### src/rtl/fork_vc_inport_buffer.sv
// Multicast router input port: per-VC flit FIFOs tagged with outport vectors,
// head flit forked to every requested outport and retired once all have accepted it.
module fork_vc_inport_buffer #(
  parameter int no_outport                 = 6,
  parameter int no_vc                      = 4,
  parameter int floorplusone_log2_no_vc    = 3,
  parameter int phit_size                  = 16,
  parameter int buf_size                   = 4,
  parameter int floorplusone_log2_buf_size = 3,
  parameter int multicast_mode             = 1
) (
  input  logic                               clk,
  input  logic                               rs,
  input  logic [phit_size-1:0]               indata,
  input  logic                               in_new,
  input  logic [floorplusone_log2_no_vc-1:0] invc_no,
  input  logic                               in_head,
  input  logic [no_outport-1:0]              in_outport_vec,
  output logic [no_vc-1:0]                   ready_vec,
  output logic [phit_size-1:0]               outdata,
  output logic [no_outport-1:0]              out_req_vec,
  output logic [floorplusone_log2_no_vc-1:0] out_vc_no,
  input  logic [no_outport-1:0]              ok_vec,
  output logic                               credit_out,
  output logic [floorplusone_log2_no_vc-1:0] credit_vc,
  output logic                               overflow_err
);

  localparam int VW = floorplusone_log2_no_vc;
  localparam int CW = floorplusone_log2_buf_size;
  localparam int VI = (no_vc > 1) ? $clog2(no_vc) : 1;
  localparam int BI = $clog2(buf_size);
  localparam logic [CW-1:0] CNT_FULL = CW'(buf_size);
  localparam logic [CW-1:0] CNT_ONE  = CW'(1);
  localparam logic [BI-1:0] PTR_LAST = BI'(buf_size - 1);
  localparam logic [BI-1:0] PTR_ONE  = BI'(1);
  localparam logic [no_outport-1:0] VEC_ONE = no_outport'(1);

  typedef enum logic {IDLE, SERVE} state_t;

  logic [phit_size-1:0]  mem_data [no_vc][buf_size];
  logic [no_outport-1:0] mem_vec  [no_vc][buf_size];
  logic                  mem_head [no_vc][buf_size];
  logic [BI-1:0]         wr_ptr   [no_vc];
  logic [BI-1:0]         rd_ptr   [no_vc];
  logic [CW-1:0]         count    [no_vc];
  logic [no_outport-1:0] route    [no_vc];

  state_t                state;
  logic [no_outport-1:0] pending;
  logic [VW-1:0]         sel_vc;

  logic [VI-1:0]         wr_idx, sel_idx;
  logic                  wr_valid, wr_full, push_ok, push_sel;
  logic [no_outport-1:0] raw_vec, wr_vec, next_vec;
  logic [BI-1:0]         head_ptr, next_ptr;
  logic [CW-1:0]         count_sel;
  logic                  pop, is_tail, found;
  logic [VW-1:0]         nxt_vc;

  function automatic logic [BI-1:0] bump(input logic [BI-1:0] p);
    return (p == PTR_LAST) ? '0 : p + PTR_ONE;
  endfunction

  // Unicast mode keeps only the lowest requested outport of each vector.
  always_comb begin
    wr_idx   = invc_no[VI-1:0];
    wr_valid = in_new && (int'(invc_no) < no_vc);
    wr_full  = (count[wr_idx] == CNT_FULL);
    push_ok  = wr_valid && !wr_full;
    raw_vec  = in_head ? in_outport_vec : route[wr_idx];
    wr_vec   = (multicast_mode != 0) ? raw_vec : (raw_vec & (~raw_vec + VEC_ONE));
  end

  // A popped flit ends its packet when the VC drains or the following entry is a header;
  // a push landing in the same cycle counts as that following entry.
  always_comb begin
    sel_idx   = sel_vc[VI-1:0];
    head_ptr  = rd_ptr[sel_idx];
    next_ptr  = bump(head_ptr);
    count_sel = count[sel_idx];
    push_sel  = push_ok && (wr_idx == sel_idx);
    pop       = (state == SERVE) && (count_sel != '0) && ((pending & ~ok_vec) == '0);
    if (count_sel == CNT_ONE) begin
      is_tail  = !(push_sel && !in_head);
      next_vec = wr_vec;
    end else begin
      is_tail  = mem_head[sel_idx][next_ptr];
      next_vec = mem_vec[sel_idx][next_ptr];
    end
  end

  always_comb begin
    nxt_vc = sel_vc;
    found  = 1'b0;
    for (int i = 1; i < no_vc; i++) begin
      if (!found && (count[VI'((int'(sel_idx) + i) % no_vc)] != '0)) begin
        nxt_vc = VW'((int'(sel_idx) + i) % no_vc);
        found  = 1'b1;
      end
    end
  end

  always_comb begin
    for (int v = 0; v < no_vc; v++) ready_vec[v] = (count[v] != CNT_FULL);
    outdata     = mem_data[sel_idx][head_ptr];
    out_req_vec = (state == SERVE) ? pending : '0;
    out_vc_no   = sel_vc;
  end

  always_ff @(posedge clk) begin
    if (push_ok) begin
      mem_data[wr_idx][wr_ptr[wr_idx]] <= indata;
      mem_vec[wr_idx][wr_ptr[wr_idx]]  <= wr_vec;
      mem_head[wr_idx][wr_ptr[wr_idx]] <= in_head;
    end
  end

  always_ff @(posedge clk) begin
    if (!rs) begin
      for (int v = 0; v < no_vc; v++) begin
        wr_ptr[v] <= '0;
        rd_ptr[v] <= '0;
        count[v]  <= '0;
        route[v]  <= '0;
      end
      overflow_err <= 1'b0;
    end else begin
      if (wr_valid && wr_full) overflow_err <= 1'b1;
      if (push_ok && in_head) route[wr_idx] <= in_outport_vec;
      for (int v = 0; v < no_vc; v++) begin
        if (push_ok && (wr_idx == VI'(v))) wr_ptr[v] <= bump(wr_ptr[v]);
        if (pop && (sel_idx == VI'(v)))    rd_ptr[v] <= bump(rd_ptr[v]);
        if ((push_ok && (wr_idx == VI'(v))) && !(pop && (sel_idx == VI'(v))))
          count[v] <= count[v] + CNT_ONE;
        else if (!(push_ok && (wr_idx == VI'(v))) && (pop && (sel_idx == VI'(v))))
          count[v] <= count[v] - CNT_ONE;
      end
    end
  end

  // Within a packet the next head is reloaded without a bubble; the VC is only
  // released after its tail flit, so packets never interleave on the outports.
  always_ff @(posedge clk) begin
    if (!rs) begin
      state      <= IDLE;
      pending    <= '0;
      sel_vc     <= '0;
      credit_out <= 1'b0;
      credit_vc  <= '0;
    end else begin
      credit_out <= 1'b0;
      case (state)
        IDLE: begin
          if (count_sel != '0) begin
            pending <= mem_vec[sel_idx][head_ptr];
            state   <= SERVE;
          end else begin
            sel_vc <= nxt_vc;
          end
        end
        SERVE: begin
          if (pop) begin
            credit_out <= 1'b1;
            credit_vc  <= sel_vc;
            if (is_tail) begin
              pending <= '0;
              state   <= IDLE;
              sel_vc  <= nxt_vc;
            end else begin
              pending <= next_vec;
            end
          end else begin
            pending <= pending & ~ok_vec;
          end
        end
        default: state <= IDLE;
      endcase
    end
  end

endmodule

### config.mk
export PLATFORM = ihp-sg13g2
export DESIGN_NAME = fork_vc_inport_buffer
export DESIGN_NICKNAME = d
export VERILOG_FILES = /design/src/rtl/fork_vc_inport_buffer.sv
export SDC_FILE = /design/constraint.sdc
export NUM_CORES = 1
export LEC_CHECK = 0
export BUFFER_PORTS_ARGS = -buffer_cell sg13g2_buf_1
export CAP_MARGIN = 20
export CORE_AREA = 18 18 275 278
export DETAILED_ROUTE_END_ITERATION = 10
export DIE_AREA = 0 0 293 296
export PLACE_DENSITY = 0.9
export SETUP_SLACK_MARGIN = 0.1
export SYNTH_ARGS = -nofsm -noshare
export SYNTH_HDL_FRONTEND = slang
export SYNTH_SLANG_ARGS = --single-unit
### constraint.sdc
create_clock -name clk -period 2.1 [get_ports clk]
set_clock_uncertainty 0.1 [all_clocks]
set_input_delay 0.42 -clock clk [delete_from_list [all_inputs] [get_ports clk]]
set_output_delay 0.42 -clock clk [all_outputs]
set_load 0.05 [all_outputs]
==> tab_implementation.tex, run 1 <==
\begin{tabular}{lr}
\hline
Metric & Value \\
\hline
\multicolumn{2}{l}{\textbf{Run status}} \\
Result of the run & finished, violations left \\
Violations in the final reports & setup timing \\
\multicolumn{2}{l}{\textbf{Global route}} \\
Most utilized layer in the global route result & Metal2 \\
Vias in the first global route & 14160 \\
Initial antenna violation count & 0 \\
Wire length of the first global-routing pass & 110.2 mm \\
Grt total ovfl & 0 \\
Metal3 capacity usage during global routing & 0.1616 \\
Pin count of the biggest net entering global routing & 9 \\
GR Layer Usage Metal4 & 0.005743 \\
Global-route track usage on Metal2 & 0.2763 \\
Global router's overall resource usage & 0.1081 \\
\multicolumn{2}{l}{\textbf{Placement}} \\
I/O Buffers & 66 \\
Detailed placer's ending HPWL & 51.76 mm \\
Final Wtd Congestion & 0.4898 \\
Worst setup slack after placement & 55.18 ps \\
Post-placement cell area & 42690 sq um \\
\multicolumn{2}{l}{\textbf{Synthesis}} \\
Synthesized netlist cell count & 1480 \\
Per-instance average area after synthesis & 26.52 sq um \\
Register bit total from synthesis & 435 \\
Sequential area share after synthesis & 0.5428 \\
Cell Area, Synth & 39260 sq um \\
Cell variety after synth & 37 \\
Number of warnings reported in the yosys synthesis log & 1 \\
\multicolumn{2}{l}{\textbf{Worst setup path}} \\
Kind of end point of the critical path & output port \\
Startpoint types & flop \\
Worst r2r dst & pending[2]\$\_SDFFE\_PN0P\_ \\
Critical Path RT & 1580 ps \\
Maximum net fanout on the critical path & 8 \\
Worst setup slack for register-to-register paths & 190 ps \\
Crit path arrival time & 1620 ps \\
Crit Path Class & flop to output port \\
Path depth of the worst reg2reg path & 11 \\
\multicolumn{2}{l}{\textbf{Route}} \\
Total Routed Length & 72.87 mm \\
Number of vias after detailed routing & 13310 \\
1st-pass router iterations & 4 \\
Routed wire length per instance & 34.87 um \\
Initial detailed-routing violation count & 788 \\
Ratio of routed vias to standard cells & 6.369 \\
Residual DRC & 0 \\
Antenna-violating nets left & 0 \\
\multicolumn{2}{l}{\textbf{Floorplan}} \\
Standard cell core area & 65880 sq um \\
Starting density of the core & 0.5958 \\
Die span in x & 293 um \\
Total number of tap cells & 0 \\
Height of the die & 296 um \\
Overall die area & 86730 sq um \\
Row count & 68 \\
Boundary pin count & 69 \\
\multicolumn{2}{l}{\textbf{Power and ir drop}} \\
Max VDD drop & 8030 uV \\
Internal Pwr Total & 18.18 mW \\
Sequential Power Share & 0.559 \\
P\_sw & 3.973 mW \\
Fraction of power spent switching nets & 0.1793 \\
PwrDens & 482.8 nW/um\^{}2 \\
Part of the power in the clock network & 0.298 \\
Logic gate share of total power & 0.144 \\
Final Total Pwr & 22.16 mW \\
Leakage Power & 1640 nW \\
\multicolumn{2}{l}{\textbf{Timing}} \\
Pins over their fanout limit & 0 \\
Final Hold Violating Endpoints & 0 \\
Max transition margin & 0.8662 \\
Min cycle time layout & 2144 ps \\
Share of the clock period used by the worst path & 1.021 \\
RSZ-0062 raised after global routing & yes \\
Peak clock frequency supported by timing & 466.4 MHz \\
Final worst slack & -44.08 ps \\
Post-Route Setup TNS & -341.5 ps \\
Final setup violating endpoints & 13 \\
Transition at the pin with the smallest max-transition slack & 335.4 ps \\
Fin. max-slew vios & 0 \\
\multicolumn{2}{l}{\textbf{Clock network}} \\
CTS buffer count & 64 \\
Cell at the root of the clock tree & sg13g2\_buf\_8 \\
CTS Hold Bufs & 0 \\
Number of H-tree branching levels & 3 \\
TritonCTS clock tree & built \\
Clock network latency to the later pin of the worst-skew pair & 360 ps \\
Clock edge transition at the registers on the reported setup and hold paths & 30 ps \\
Total number of clock tree sinks & 435 \\
Max clock buf depth & 3 \\
\multicolumn{2}{l}{\textbf{Cells and area}} \\
Final instance area & 45890 sq um \\
Core occupancy in the finished layout & 0.6965 \\
Fraction of final layout cells sized beyond drive strength 1 & 0.09856 \\
Final-stage net count & 2125 \\
Number of antenna repair diodes & 0 \\
Highest-count cells in the layout ignoring fill and taps & 435 x sg13g2\_tiehi, 431 x sg13g2\_dfrbpq\_1, 418 x sg13g2\_mux2\_1, 172 x sg13g2\_buf\_1, 125 x sg13g2\_mux4\_1 \\
Most common cell after layout, fill and taps aside & sg13g2\_tiehi \\
Synth-to-layout area growth & 16.89\% \\
\multicolumn{2}{l}{\textbf{Min path}} \\
Terminating pin of the worst hold path & overflow\_err\$\_SDFFE\_PN0P\_ \\
Startpoint of the lowest-slack hold path & overflow\_err\$\_SDFFE\_PN0P\_ \\
Class of the most critical hold timing path & flop to flop \\
Number of cells on the worst hold path & 2 \\
\multicolumn{2}{l}{\textbf{Run}} \\
Max-Cap Viols & 0 \\
\hline
\end{tabular}
## cell usage after synthesis, drive strengths merged
cell / n / share of area
or4: 1 / 0.00037
buf: 182 / 0.067
xnor2: 20 / 0.0074
or2: 7 / 0.0016
tielo: 1 / 0.00018
o21ai: 31 / 0.0072
nand2b: 17 / 0.0041
inv: 15 / 0.0021
nor3: 8 / 0.0020
nor2: 51 / 0.010
or3: 3 / 0.00097
a22oi: 2 / 0.00055
nand3b: 1 / 0.00032
and2: 35 / 0.0081
nand3: 12 / 0.0028
tiehi: 1 / 0.00018
a221oi: 1 / 0.00037
nor2b: 11 / 0.0025
and3: 3 / 0.00097
nand2: 47 / 0.0089
a21oi: 30 / 0.0072
mux2: 418 / 0.19
nand4: 10 / 0.0028
dfrbpq: 435 / 0.54
a21o: 5 / 0.0016
mux4: 125 / 0.12
xor2: 7 / 0.0026
nor4: 1 / 0.00055
## timing repair
item	4_1_cts	5_1_grt
setup buffers	4	7
hold endpoints to repair	0	0
gates resized for setup	40	9
setup endpoints to repair	18	21
## stage by stage
step	instances	hold WS, ps
floorplan	1915	161.9
global placement	2013	171.8
detailed placement	2013	175.9
CTS	2083	169.9
global route	2090	161.7
finish	2090	190.8
## layout make-up
cell class / count / area (sq um)
repair buffers: 291 / 3299
tie cells: 437 / 3172
clock buffers: 66 / 2798
multi-input cells: 846 / 15220
flip-flops and latches: 435 / 21320
fillers: 2489 / 20000
inverters: 15 / 81.65
## power by group through the flow
stage	sequential, mW	clock, mW	combinational, mW
2_1_floorplan	12.3	0	2.35
3_3_place_gp	12.4	0	3.01
3_5_place_dp	12.5	0	3.07
4_1_cts	12.4	6.59	3.13
5_1_grt	12.4	6.88	3.33
6_report	12.4	6.59	3.18
## critical path, stage by stage (launching register included)
cell,delay [ps]
sg13g2_dfrbpq_2,190
sg13g2_mux4_1,240
sg13g2_buf_4,140
sg13g2_buf_8,100
sg13g2_buf_1,110
sg13g2_mux4_1,170
sg13g2_mux4_1,230
sg13g2_buf_8,110
## how the worst max path moves through the flow
| stage | from | endpoint | depth (start not counted) |
|---|---|---|---|
| after global placement | invc_no[0] | mem_data[2][22]$_DFFE_PP_ | 8 |
| after CTS | flop | outdata[11] | 6 |
| final | flop | outdata[4] | 7 |
| after floorplan | flop | outdata[10] | 7 |
| after global routing | flop | outdata[0] | 7 |
| after detailed placement | invc_no[0] | mem_data[2][19]$_DFFE_PP_ | 7 |
## kinds of logic (layout without fill, tap and decap cells)
group	count (synthesis)	after routing	share of synthesized area
muxes	543	543	0.3145
xor gates and xnor gates	27	27	0.009983
DFF	435	435	0.5428
AOI/OAI and AO/OA	69	69	0.01691
other	2	437	0.0003698
buffers and inverters	197	372	0.06905
and+or+nand+nor	207	207	0.04631
## metal layers
metal	up-vias	wire (um)
Metal5	-	6
Metal4	2	2807
Metal3	393	29930
Metal2	6357	40120
Metal1	6560	-
## state kept, by name, summed over array words and instances (netlist names), named ones only
| name | flops |
|---|---|
| count | 12 |
| credit_out | 1 |
| credit_vc | 2 |
| mem_data | 256 |
| mem_head | 16 |
| mem_vec | 96 |
| out_vc_no | 2 |
| overflow_err | 1 |
| pending | 6 |
| rd_ptr | 8 |
| route | 24 |
| state | 1 |
| wr_ptr | 8 |
No activity file was read; power rests on OpenSTA's default activity.
==> run 2: changes to the inputs <==
CORE_AREA = 18 18 273 276   (was 18 18 275 278)
DIE_AREA = 0 0 291 294   (was 0 0 293 296)
PLACE_DENSITY = 0.91   (was 0.9)
==> run 2 against run 1 <==
  * The flow still finishes with violations (setup timing)
  * Utilization grew 1.4 points
  * Via count grew 3.9%
  * Power rose by 0.79%
  * Global-route usage grew 0.93 points
  * Worst setup slack lost 92 ps
  * First-iteration DRC count up 26%
  * Cell count grew 0.62%
  * Critical path type unchanged
==> tab_implementation.tex, run 2 (synthesized netlist as in run 1, its figures left out) <==
\begin{tabular}{lr}
\hline
Metric & Value \\
\hline
\multicolumn{2}{l}{\textbf{Global route}} \\
Pin count of the biggest net entering global routing & 9 (unchanged) \\
Vias in the first global route & 14360 (+1.4\%) \\
Wire length of the first global-routing pass & 115.7 mm (+5.0\%) \\
Initial antenna violation count & 0 (unchanged) \\
Grt total ovfl & 0 (unchanged) \\
Global router's overall resource usage & 0.1174 (+0.009279) \\
\multicolumn{2}{l}{\textbf{Placement}} \\
I/O Buffers & 66 (unchanged) \\
Detailed placer's ending HPWL & 52.43 mm (+1.3\%) \\
Final Wtd Congestion & 0.5037 (+2.8\%) \\
Worst setup slack after placement & -74.37 ps (-129.6 ps) \\
\# placed instances & 2019 (+0.30\%) \\
\multicolumn{2}{l}{\textbf{Min path}} \\
Class of the most critical hold timing path & flop to flop \\
Startpoint of the lowest-slack hold path & overflow\_err\$\_SDFFE\_PN0P\_ \\
Number of cells on the worst hold path & 2 (unchanged) \\
Terminating pin of the worst hold path & overflow\_err\$\_SDFFE\_PN0P\_ \\
\multicolumn{2}{l}{\textbf{Timing}} \\
Share of the clock period used by the worst path & 1.065 (+0.04359) \\
Peak clock frequency supported by timing & 447.3 MHz (-4.1\%) \\
RSZ-0062 raised after global routing & yes \\
Pins over their fanout limit & 0 (unchanged) \\
Final setup violating endpoints & 16 (+3) \\
Final worst slack & -135.6 ps (-91.53 ps) \\
Max transition margin & 0.8575 (-0.008708) \\
Min cycle time layout & 2236 ps (+91.53 ps) \\
Fin. max-slew vios & 0 (unchanged) \\
Post-Route Setup TNS & -1629 ps (-1287 ps) \\
Transition at the pin with the smallest max-transition slack & 357.3 ps (+21.83 ps) \\
Final Hold Violating Endpoints & 0 (unchanged) \\
\multicolumn{2}{l}{\textbf{Route}} \\
Amount of wire on Metal3 after detailed routing & 31.35 mm (+4.7\%) \\
Routed wire length per instance & 37.57 um (+7.7\%) \\
Total Routed Length & 79.00 mm (+8.4\%) \\
Number of vias after detailed routing & 13830 (+3.9\%) \\
Metal2 routed wirelength after detailed routing & 43.45 mm (+8.3\%) \\
Initial detailed-routing violation count & 991 (+26\%) \\
1st-pass router iterations & 4 (unchanged) \\
Ratio of routed vias to standard cells & 6.577 (+3.3\%) \\
Metal4 routed WL & 4.122 mm (+47\%) \\
Antenna-violating nets left & 0 (unchanged) \\
Residual DRC & 0 (unchanged) \\
\multicolumn{2}{l}{\textbf{Worst setup path}} \\
Critical-path cell with the highest stage delay & sg13g2\_mux4\_1 \\
CP max stage delay & 270 ps (+30 ps) \\
Startpoint types & flop \\
CP Buf/Inv Count & 4 (unchanged) \\
Most numerous cell on the critical path & sg13g2\_mux4\_1 \\
Critical path cell sequence & mux4\_1 > buf\_8 > buf\_16 > buf\_16 > mux4\_1 > mux4\_1 > buf\_8 \\
Crit path arrival time & 1720 ps (+100 ps) \\
Kind of cell with the highest combined delay on the critical path & multiplexers \\
Worst r2r dst & pending[2]\$\_SDFFE\_PN0P\_ \\
Maximum net fanout on the critical path & 7 (-1) \\
Critical Path RT & 1580 ps (about the same) \\
Worst setup slack for register-to-register paths & 120 ps (-70 ps) \\
Kind of end point of the critical path & output port \\
Crit Path Class & flop to output port \\
Path depth of the worst reg2reg path & 10 (-1) \\
\multicolumn{2}{l}{\textbf{Floorplan}} \\
Row count & 68 (unchanged) \\
Total number of tap cells & 0 (unchanged) \\
Height of the die & 294 um (-0.68\%) \\
Overall die area & 85550 sq um (-1.4\%) \\
Starting density of the core & 0.6003 (+0.004497) \\
Boundary pin count & 69 (unchanged) \\
Standard cell core area & 65390 sq um (-0.75\%) \\
Die span in x & 291 um (-0.68\%) \\
\multicolumn{2}{l}{\textbf{Power and ir drop}} \\
Final Total Pwr & 22.33 mW (+0.79\%) \\
Logic gate share of total power & 0.146 (+0.002) \\
Sequential Power Share & 0.555 (-0.004) \\
PwrDens & 480.6 nW/um\^{}2 (-0.45\%) \\
Max VDD drop & 4744 uV (-41\%) \\
Part of the power in the clock network & 0.299 (about the same) \\
P\_sw & 4.134 mW (+4.1\%) \\
Leakage Power & 1605 nW (-2.1\%) \\
Fraction of power spent switching nets & 0.1851 (+0.005828) \\
Internal Pwr Total & 18.19 mW (about the same) \\
\multicolumn{2}{l}{\textbf{Clock network}} \\
Cell at the root of the clock tree & sg13g2\_buf\_8 \\
Total number of clock tree sinks & 435 (unchanged) \\
Number of H-tree branching levels & 3 (unchanged) \\
Clock edge transition at the registers on the reported setup and hold paths & 30 ps (about the same) \\
TritonCTS clock tree & built \\
CTS buffer count & 64 (unchanged) \\
Max clock buf depth & 3 (unchanged) \\
Clock network latency to the later pin of the worst-skew pair & 340 ps (-20 ps) \\
\multicolumn{2}{l}{\textbf{Cells and area}} \\
Number of antenna repair diodes & 0 (unchanged) \\
Most common cell after layout, fill and taps aside & sg13g2\_tiehi \\
Highest-count cells in the layout ignoring fill and taps & 435 x sg13g2\_tiehi, 432 x sg13g2\_dfrbpq\_1, 418 x sg13g2\_mux2\_1, 162 x sg13g2\_buf\_1, 125 x sg13g2\_mux4\_1 \\
Count of non-filler cells in the finished layout & 2103 (+0.62\%) \\
Synth-to-layout area growth & 18.35\% \\
Max FFs per register & 256 (unchanged) \\
Final-stage net count & 2138 (+0.61\%) \\
Fraction of final layout cells sized beyond drive strength 1 & 0.1098 (+0.01128) \\
\multicolumn{2}{l}{\textbf{Run status}} \\
Result of the run & finished, violations left \\
Violations in the final reports & setup timing \\
\multicolumn{2}{l}{\textbf{Run}} \\
Max-Cap Viols & 0 (unchanged) \\
\hline
\end{tabular}
[run 2: layer usage]
layer / track usage / up-vias / share of wire
Metal1: - / 6600 / -
Metal5: 0 / - / 0.0010
Metal2: 0.3091 / 6696 / 0.55
Metal3: 0.1707 / 525 / 0.40
Metal4: 0.005791 / 10 / 0.052
[run 2: power groups by stage]
| stage | Clock [mW] | Combinational [mW] | Sequential, mW |
|---|---|---|---|
| after floorplan | 0 | 2.35 | 12.3 |
| after global placement | 0 | 3.04 | 12.4 |
| after detailed placement | 0 | 3.09 | 12.4 |
| after CTS | 6.63 | 3.18 | 12.4 |
| after global routing | 6.95 | 3.41 | 12.4 |
| final | 6.68 | 3.26 | 12.4 |
[run 2: metrics by stage]
step	hold WS [ps]	cell area, sq um	utilization
4_1_cts	179.5	46230	0.7070
2_1_floorplan	161.9	42420	-
6_report	194.3	46460	0.7105
5_1_grt	167.5	46460	0.7105
3_5_place_dp	180.8	42990	0.6574
3_3_place_gp	173.4	42980	0.6572
[run 2: cell type report]
cell class,count,area [sq um]
Clock buffer,66,2798
Tie cell,437,3172
Inverter,15,81.65
Timing Repair Buffer,304,3861
Fill cell,2372,18930
Sequential cell,435,21320
Multi-Input combinational cell,846,15230
[run 2: worst min-delay path: stages, from the launching register on]
cell and delay, ps:
sg13g2_dfrbpq_1 170, sg13g2_inv_1 30, sg13g2_a21oi_1 50
[run 2: repair_timing]
action	CTS	global route
setup buffers	11	7
resized for setup	42	23
hold buffers	0	0
endpoints found under the setup margin	20	26
pin swaps	0	3
[run 2: how the worst max path moves through the flow]
stage,from,end,cells after the start
floorplan,flop,outdata[10],7
global placement,invc_no[0],mem_vec[0][16]$_DFFE_PP_,8
detailed placement,rd_ptr[3][0]$_SDFFCE_PP0P_,outdata[1],8
CTS,flop,outdata[1],8
global route,flop,outdata[8],7
finish,flop,outdata[8],7
==> run 3: changes to the inputs <==
CORE_AREA = 18 18 287 290   (was 18 18 273 276)
DIE_AREA = 0 0 305 308   (was 0 0 291 294)
PLACE_DENSITY = 0.84   (was 0.91)
==> run 3 against run 2 <==
  * Largest power group unchanged
  * Sequential share of layout area is 0.58 points higher
  * Critical endpoint is now outdata[11]
  * Power is 1.3% lower
  * The flow still finishes with violations (setup timing)
  * Global-route usage is 2.3 points lower
==> tab_implementation.tex, run 3 (synthesized netlist as in run 1, its figures left out) <==
\begin{tabular}{lr}
\hline
Metric & Value \\
\hline
\multicolumn{2}{l}{\textbf{Clock network}} \\
Max clock buf depth & 3 (unchanged) \\
Number of H-tree branching levels & 3 (unchanged) \\
Clock edge transition at the registers on the reported setup and hold paths & 30 ps (about the same) \\
Clock network latency to the later pin of the worst-skew pair & 350 ps (about the same) \\
CTS buffer count & 64 (unchanged) \\
TritonCTS clock tree & built \\
Cell at the root of the clock tree & sg13g2\_buf\_8 \\
Total number of clock tree sinks & 435 (unchanged) \\
CTS Hold Bufs & 0 (unchanged) \\
\multicolumn{2}{l}{\textbf{Cells and area}} \\
Highest-count cells in the layout ignoring fill and taps & 435 x sg13g2\_tiehi, 434 x sg13g2\_dfrbpq\_1, 418 x sg13g2\_mux2\_1, 172 x sg13g2\_buf\_1, 125 x sg13g2\_mux4\_1 \\
Filler instances & 3090 (+30\%) \\
Fraction of final layout cells sized beyond drive strength 1 & 0.09670 (-0.01315) \\
Sequential cell area & 21310 sq um (about the same) \\
Number of antenna repair diodes & 0 (unchanged) \\
Synth-to-layout area growth & 16.87\% \\
Final instance area & 45880 sq um (-1.3\%) \\
Most common cell after layout, fill and taps aside & sg13g2\_tiehi \\
Max FFs per register & 256 (unchanged) \\
Final-stage net count & 2124 (-0.65\%) \\
Area of the multi-input gates & 15220 sq um (about the same) \\
\multicolumn{2}{l}{\textbf{Worst setup path}} \\
Kind of end point of the critical path & output port \\
Critical Path RT & 1580 ps (about the same) \\
Maximum net fanout on the critical path & 7 (unchanged) \\
Startpoint types & flop \\
Crit Path Class & flop to output port \\
Path depth of the worst reg2reg path & 9 (-1) \\
Crit path arrival time & 1640 ps (-80 ps) \\
\multicolumn{2}{l}{\textbf{Timing}} \\
Min cycle time layout & 2157 ps (-78.77 ps) \\
Transition at the pin with the smallest max-transition slack & 360.2 ps (+2.886 ps) \\
Final setup violating endpoints & 15 (-1) \\
Final Hold Violating Endpoints & 0 (unchanged) \\
Post-Route Setup TNS & -378.7 ps (+1250 ps) \\
Worst hold slack after final layout & 188.5 ps (-5.822 ps) \\
Final worst slack & -56.84 ps (+78.77 ps) \\
Max transition margin & 0.8564 (-0.001151) \\
Peak clock frequency supported by timing & 463.6 MHz (+3.7\%) \\
Share of the clock period used by the worst path & 1.027 (-0.03751) \\
RSZ-0062 raised after global routing & yes \\
Fin. max-slew vios & 0 (unchanged) \\
Pins over their fanout limit & 0 (unchanged) \\
\multicolumn{2}{l}{\textbf{Run status}} \\
Result of the run & finished, violations left \\
Violations in the final reports & setup timing \\
\multicolumn{2}{l}{\textbf{Floorplan}} \\
Height of the die & 308 um (+4.8\%) \\
Boundary pin count & 69 (unchanged) \\
Starting density of the core & 0.5451 (-0.05519) \\
Standard cell core area & 72010 sq um (+10\%) \\
Row count & 71 (+4.4\%) \\
Overall die area & 93940 sq um (+9.8\%) \\
Die span in x & 305 um (+4.8\%) \\
Total number of tap cells & 0 (unchanged) \\
\multicolumn{2}{l}{\textbf{Placement}} \\
I/O Buffers & 66 (unchanged) \\
Post-placement cell area & 42620 sq um (-0.84\%) \\
Detailed placer's ending HPWL & 51.18 mm (-2.4\%) \\
Final Wtd Congestion & 0.4918 (-2.4\%) \\
\multicolumn{2}{l}{\textbf{Global route}} \\
Vias in the first global route & 14150 (-1.5\%) \\
Global router's overall resource usage & 0.09469 (-0.02267) \\
Wire length of the first global-routing pass & 104.9 mm (-9.3\%) \\
Grt total ovfl & 0 (unchanged) \\
Pin count of the biggest net entering global routing & 9 (unchanged) \\
Initial antenna violation count & 0 (unchanged) \\
\multicolumn{2}{l}{\textbf{Min path}} \\
Number of cells on the worst hold path & 2 (unchanged) \\
Class of the most critical hold timing path & primary input to flop \\
\multicolumn{2}{l}{\textbf{Run}} \\
Max-Cap Viols & 0 (unchanged) \\
\multicolumn{2}{l}{\textbf{Power and ir drop}} \\
PwrDens & 480.4 nW/um\^{}2 (about the same) \\
Final Total Pwr & 22.04 mW (-1.3\%) \\
Leakage Power & 1999 nW (+25\%) \\
Max VDD drop & 8649 uV (+82\%) \\
\multicolumn{2}{l}{\textbf{Route}} \\
Routed wire length per instance & 32.73 um (-13\%) \\
Initial detailed-routing violation count & 649 (-35\%) \\
Number of vias after detailed routing & 12820 (-7.3\%) \\
Ratio of routed vias to standard cells & 6.135 (-6.7\%) \\
Antenna-violating nets left & 0 (unchanged) \\
1st-pass router iterations & 4 (unchanged) \\
Total Routed Length & 68.38 mm (-13\%) \\
Residual DRC & 0 (unchanged) \\
\hline
\end{tabular}
==> run 3: cell types whose count changed in the layout (fill, tap and decap cells not counted), sizes merged <==
cell / before / now
buf: 370 / 356
==> run 3: what timing repair did <==
item	in CTS	in global routing
resized for setup	41	7
endpoints found under the setup margin	18	22
setup buffers	8	4
pin swaps	0	1
==> run 3: final timing paths <==
kind / start / end / slack, ps
setup / recovery: flop / outdata[11] / -60
hold / removal: indata[12] / mem_data[3][12]$_DFFE_PP_ / 190
setup reg to reg: flop / flop / 180
hold reg to reg: mem_head[3][0]$_DFFE_PP_ / mem_head[3][0]$_DFFE_PP_ / 200
==> run 3: metal layers <==
layer   track usage  wire length [um]
Metal3       0.1533             30470
Metal5            0                48
Metal2       0.2338             36800
Metal4    0.0002754              1055
==> run 3: worst max-delay path: stages, from the launching register on <==
cell and delay, ps:
sg13g2_dfrbpq_2 190, sg13g2_mux4_1 270, sg13g2_buf_8 140, sg13g2_buf_16 90, sg13g2_buf_1 90, sg13g2_mux4_1 140
sg13g2_mux4_1 250, sg13g2_buf_8 120
==> run 3: where the power goes <==
group | switching (mW) | internal, mW
sequential | 0.263 | 12.1
clock | 2.33 | 4.23
combinational | 1.29 | 1.84
==> run 3: stage by stage <==
stage	setup WS, ps	cells	utilization
finish	-56.84	2089	0.6371
floorplan	111.9	1915	-
global route	-163.0	2089	0.6371
CTS	-83.62	2085	0.6356
detailed placement	-20.09	2011	0.5919
global placement	-28.29	2011	0.5919
==> run 3: final cells by class <==
class                   count  area share
repair buffers            290     0.07178
clock buffers              66     0.06098
tie cells                 437     0.06913
flip-flops and latches    435      0.4645
inverters                  15    0.001780
multi-input cells         846      0.3318
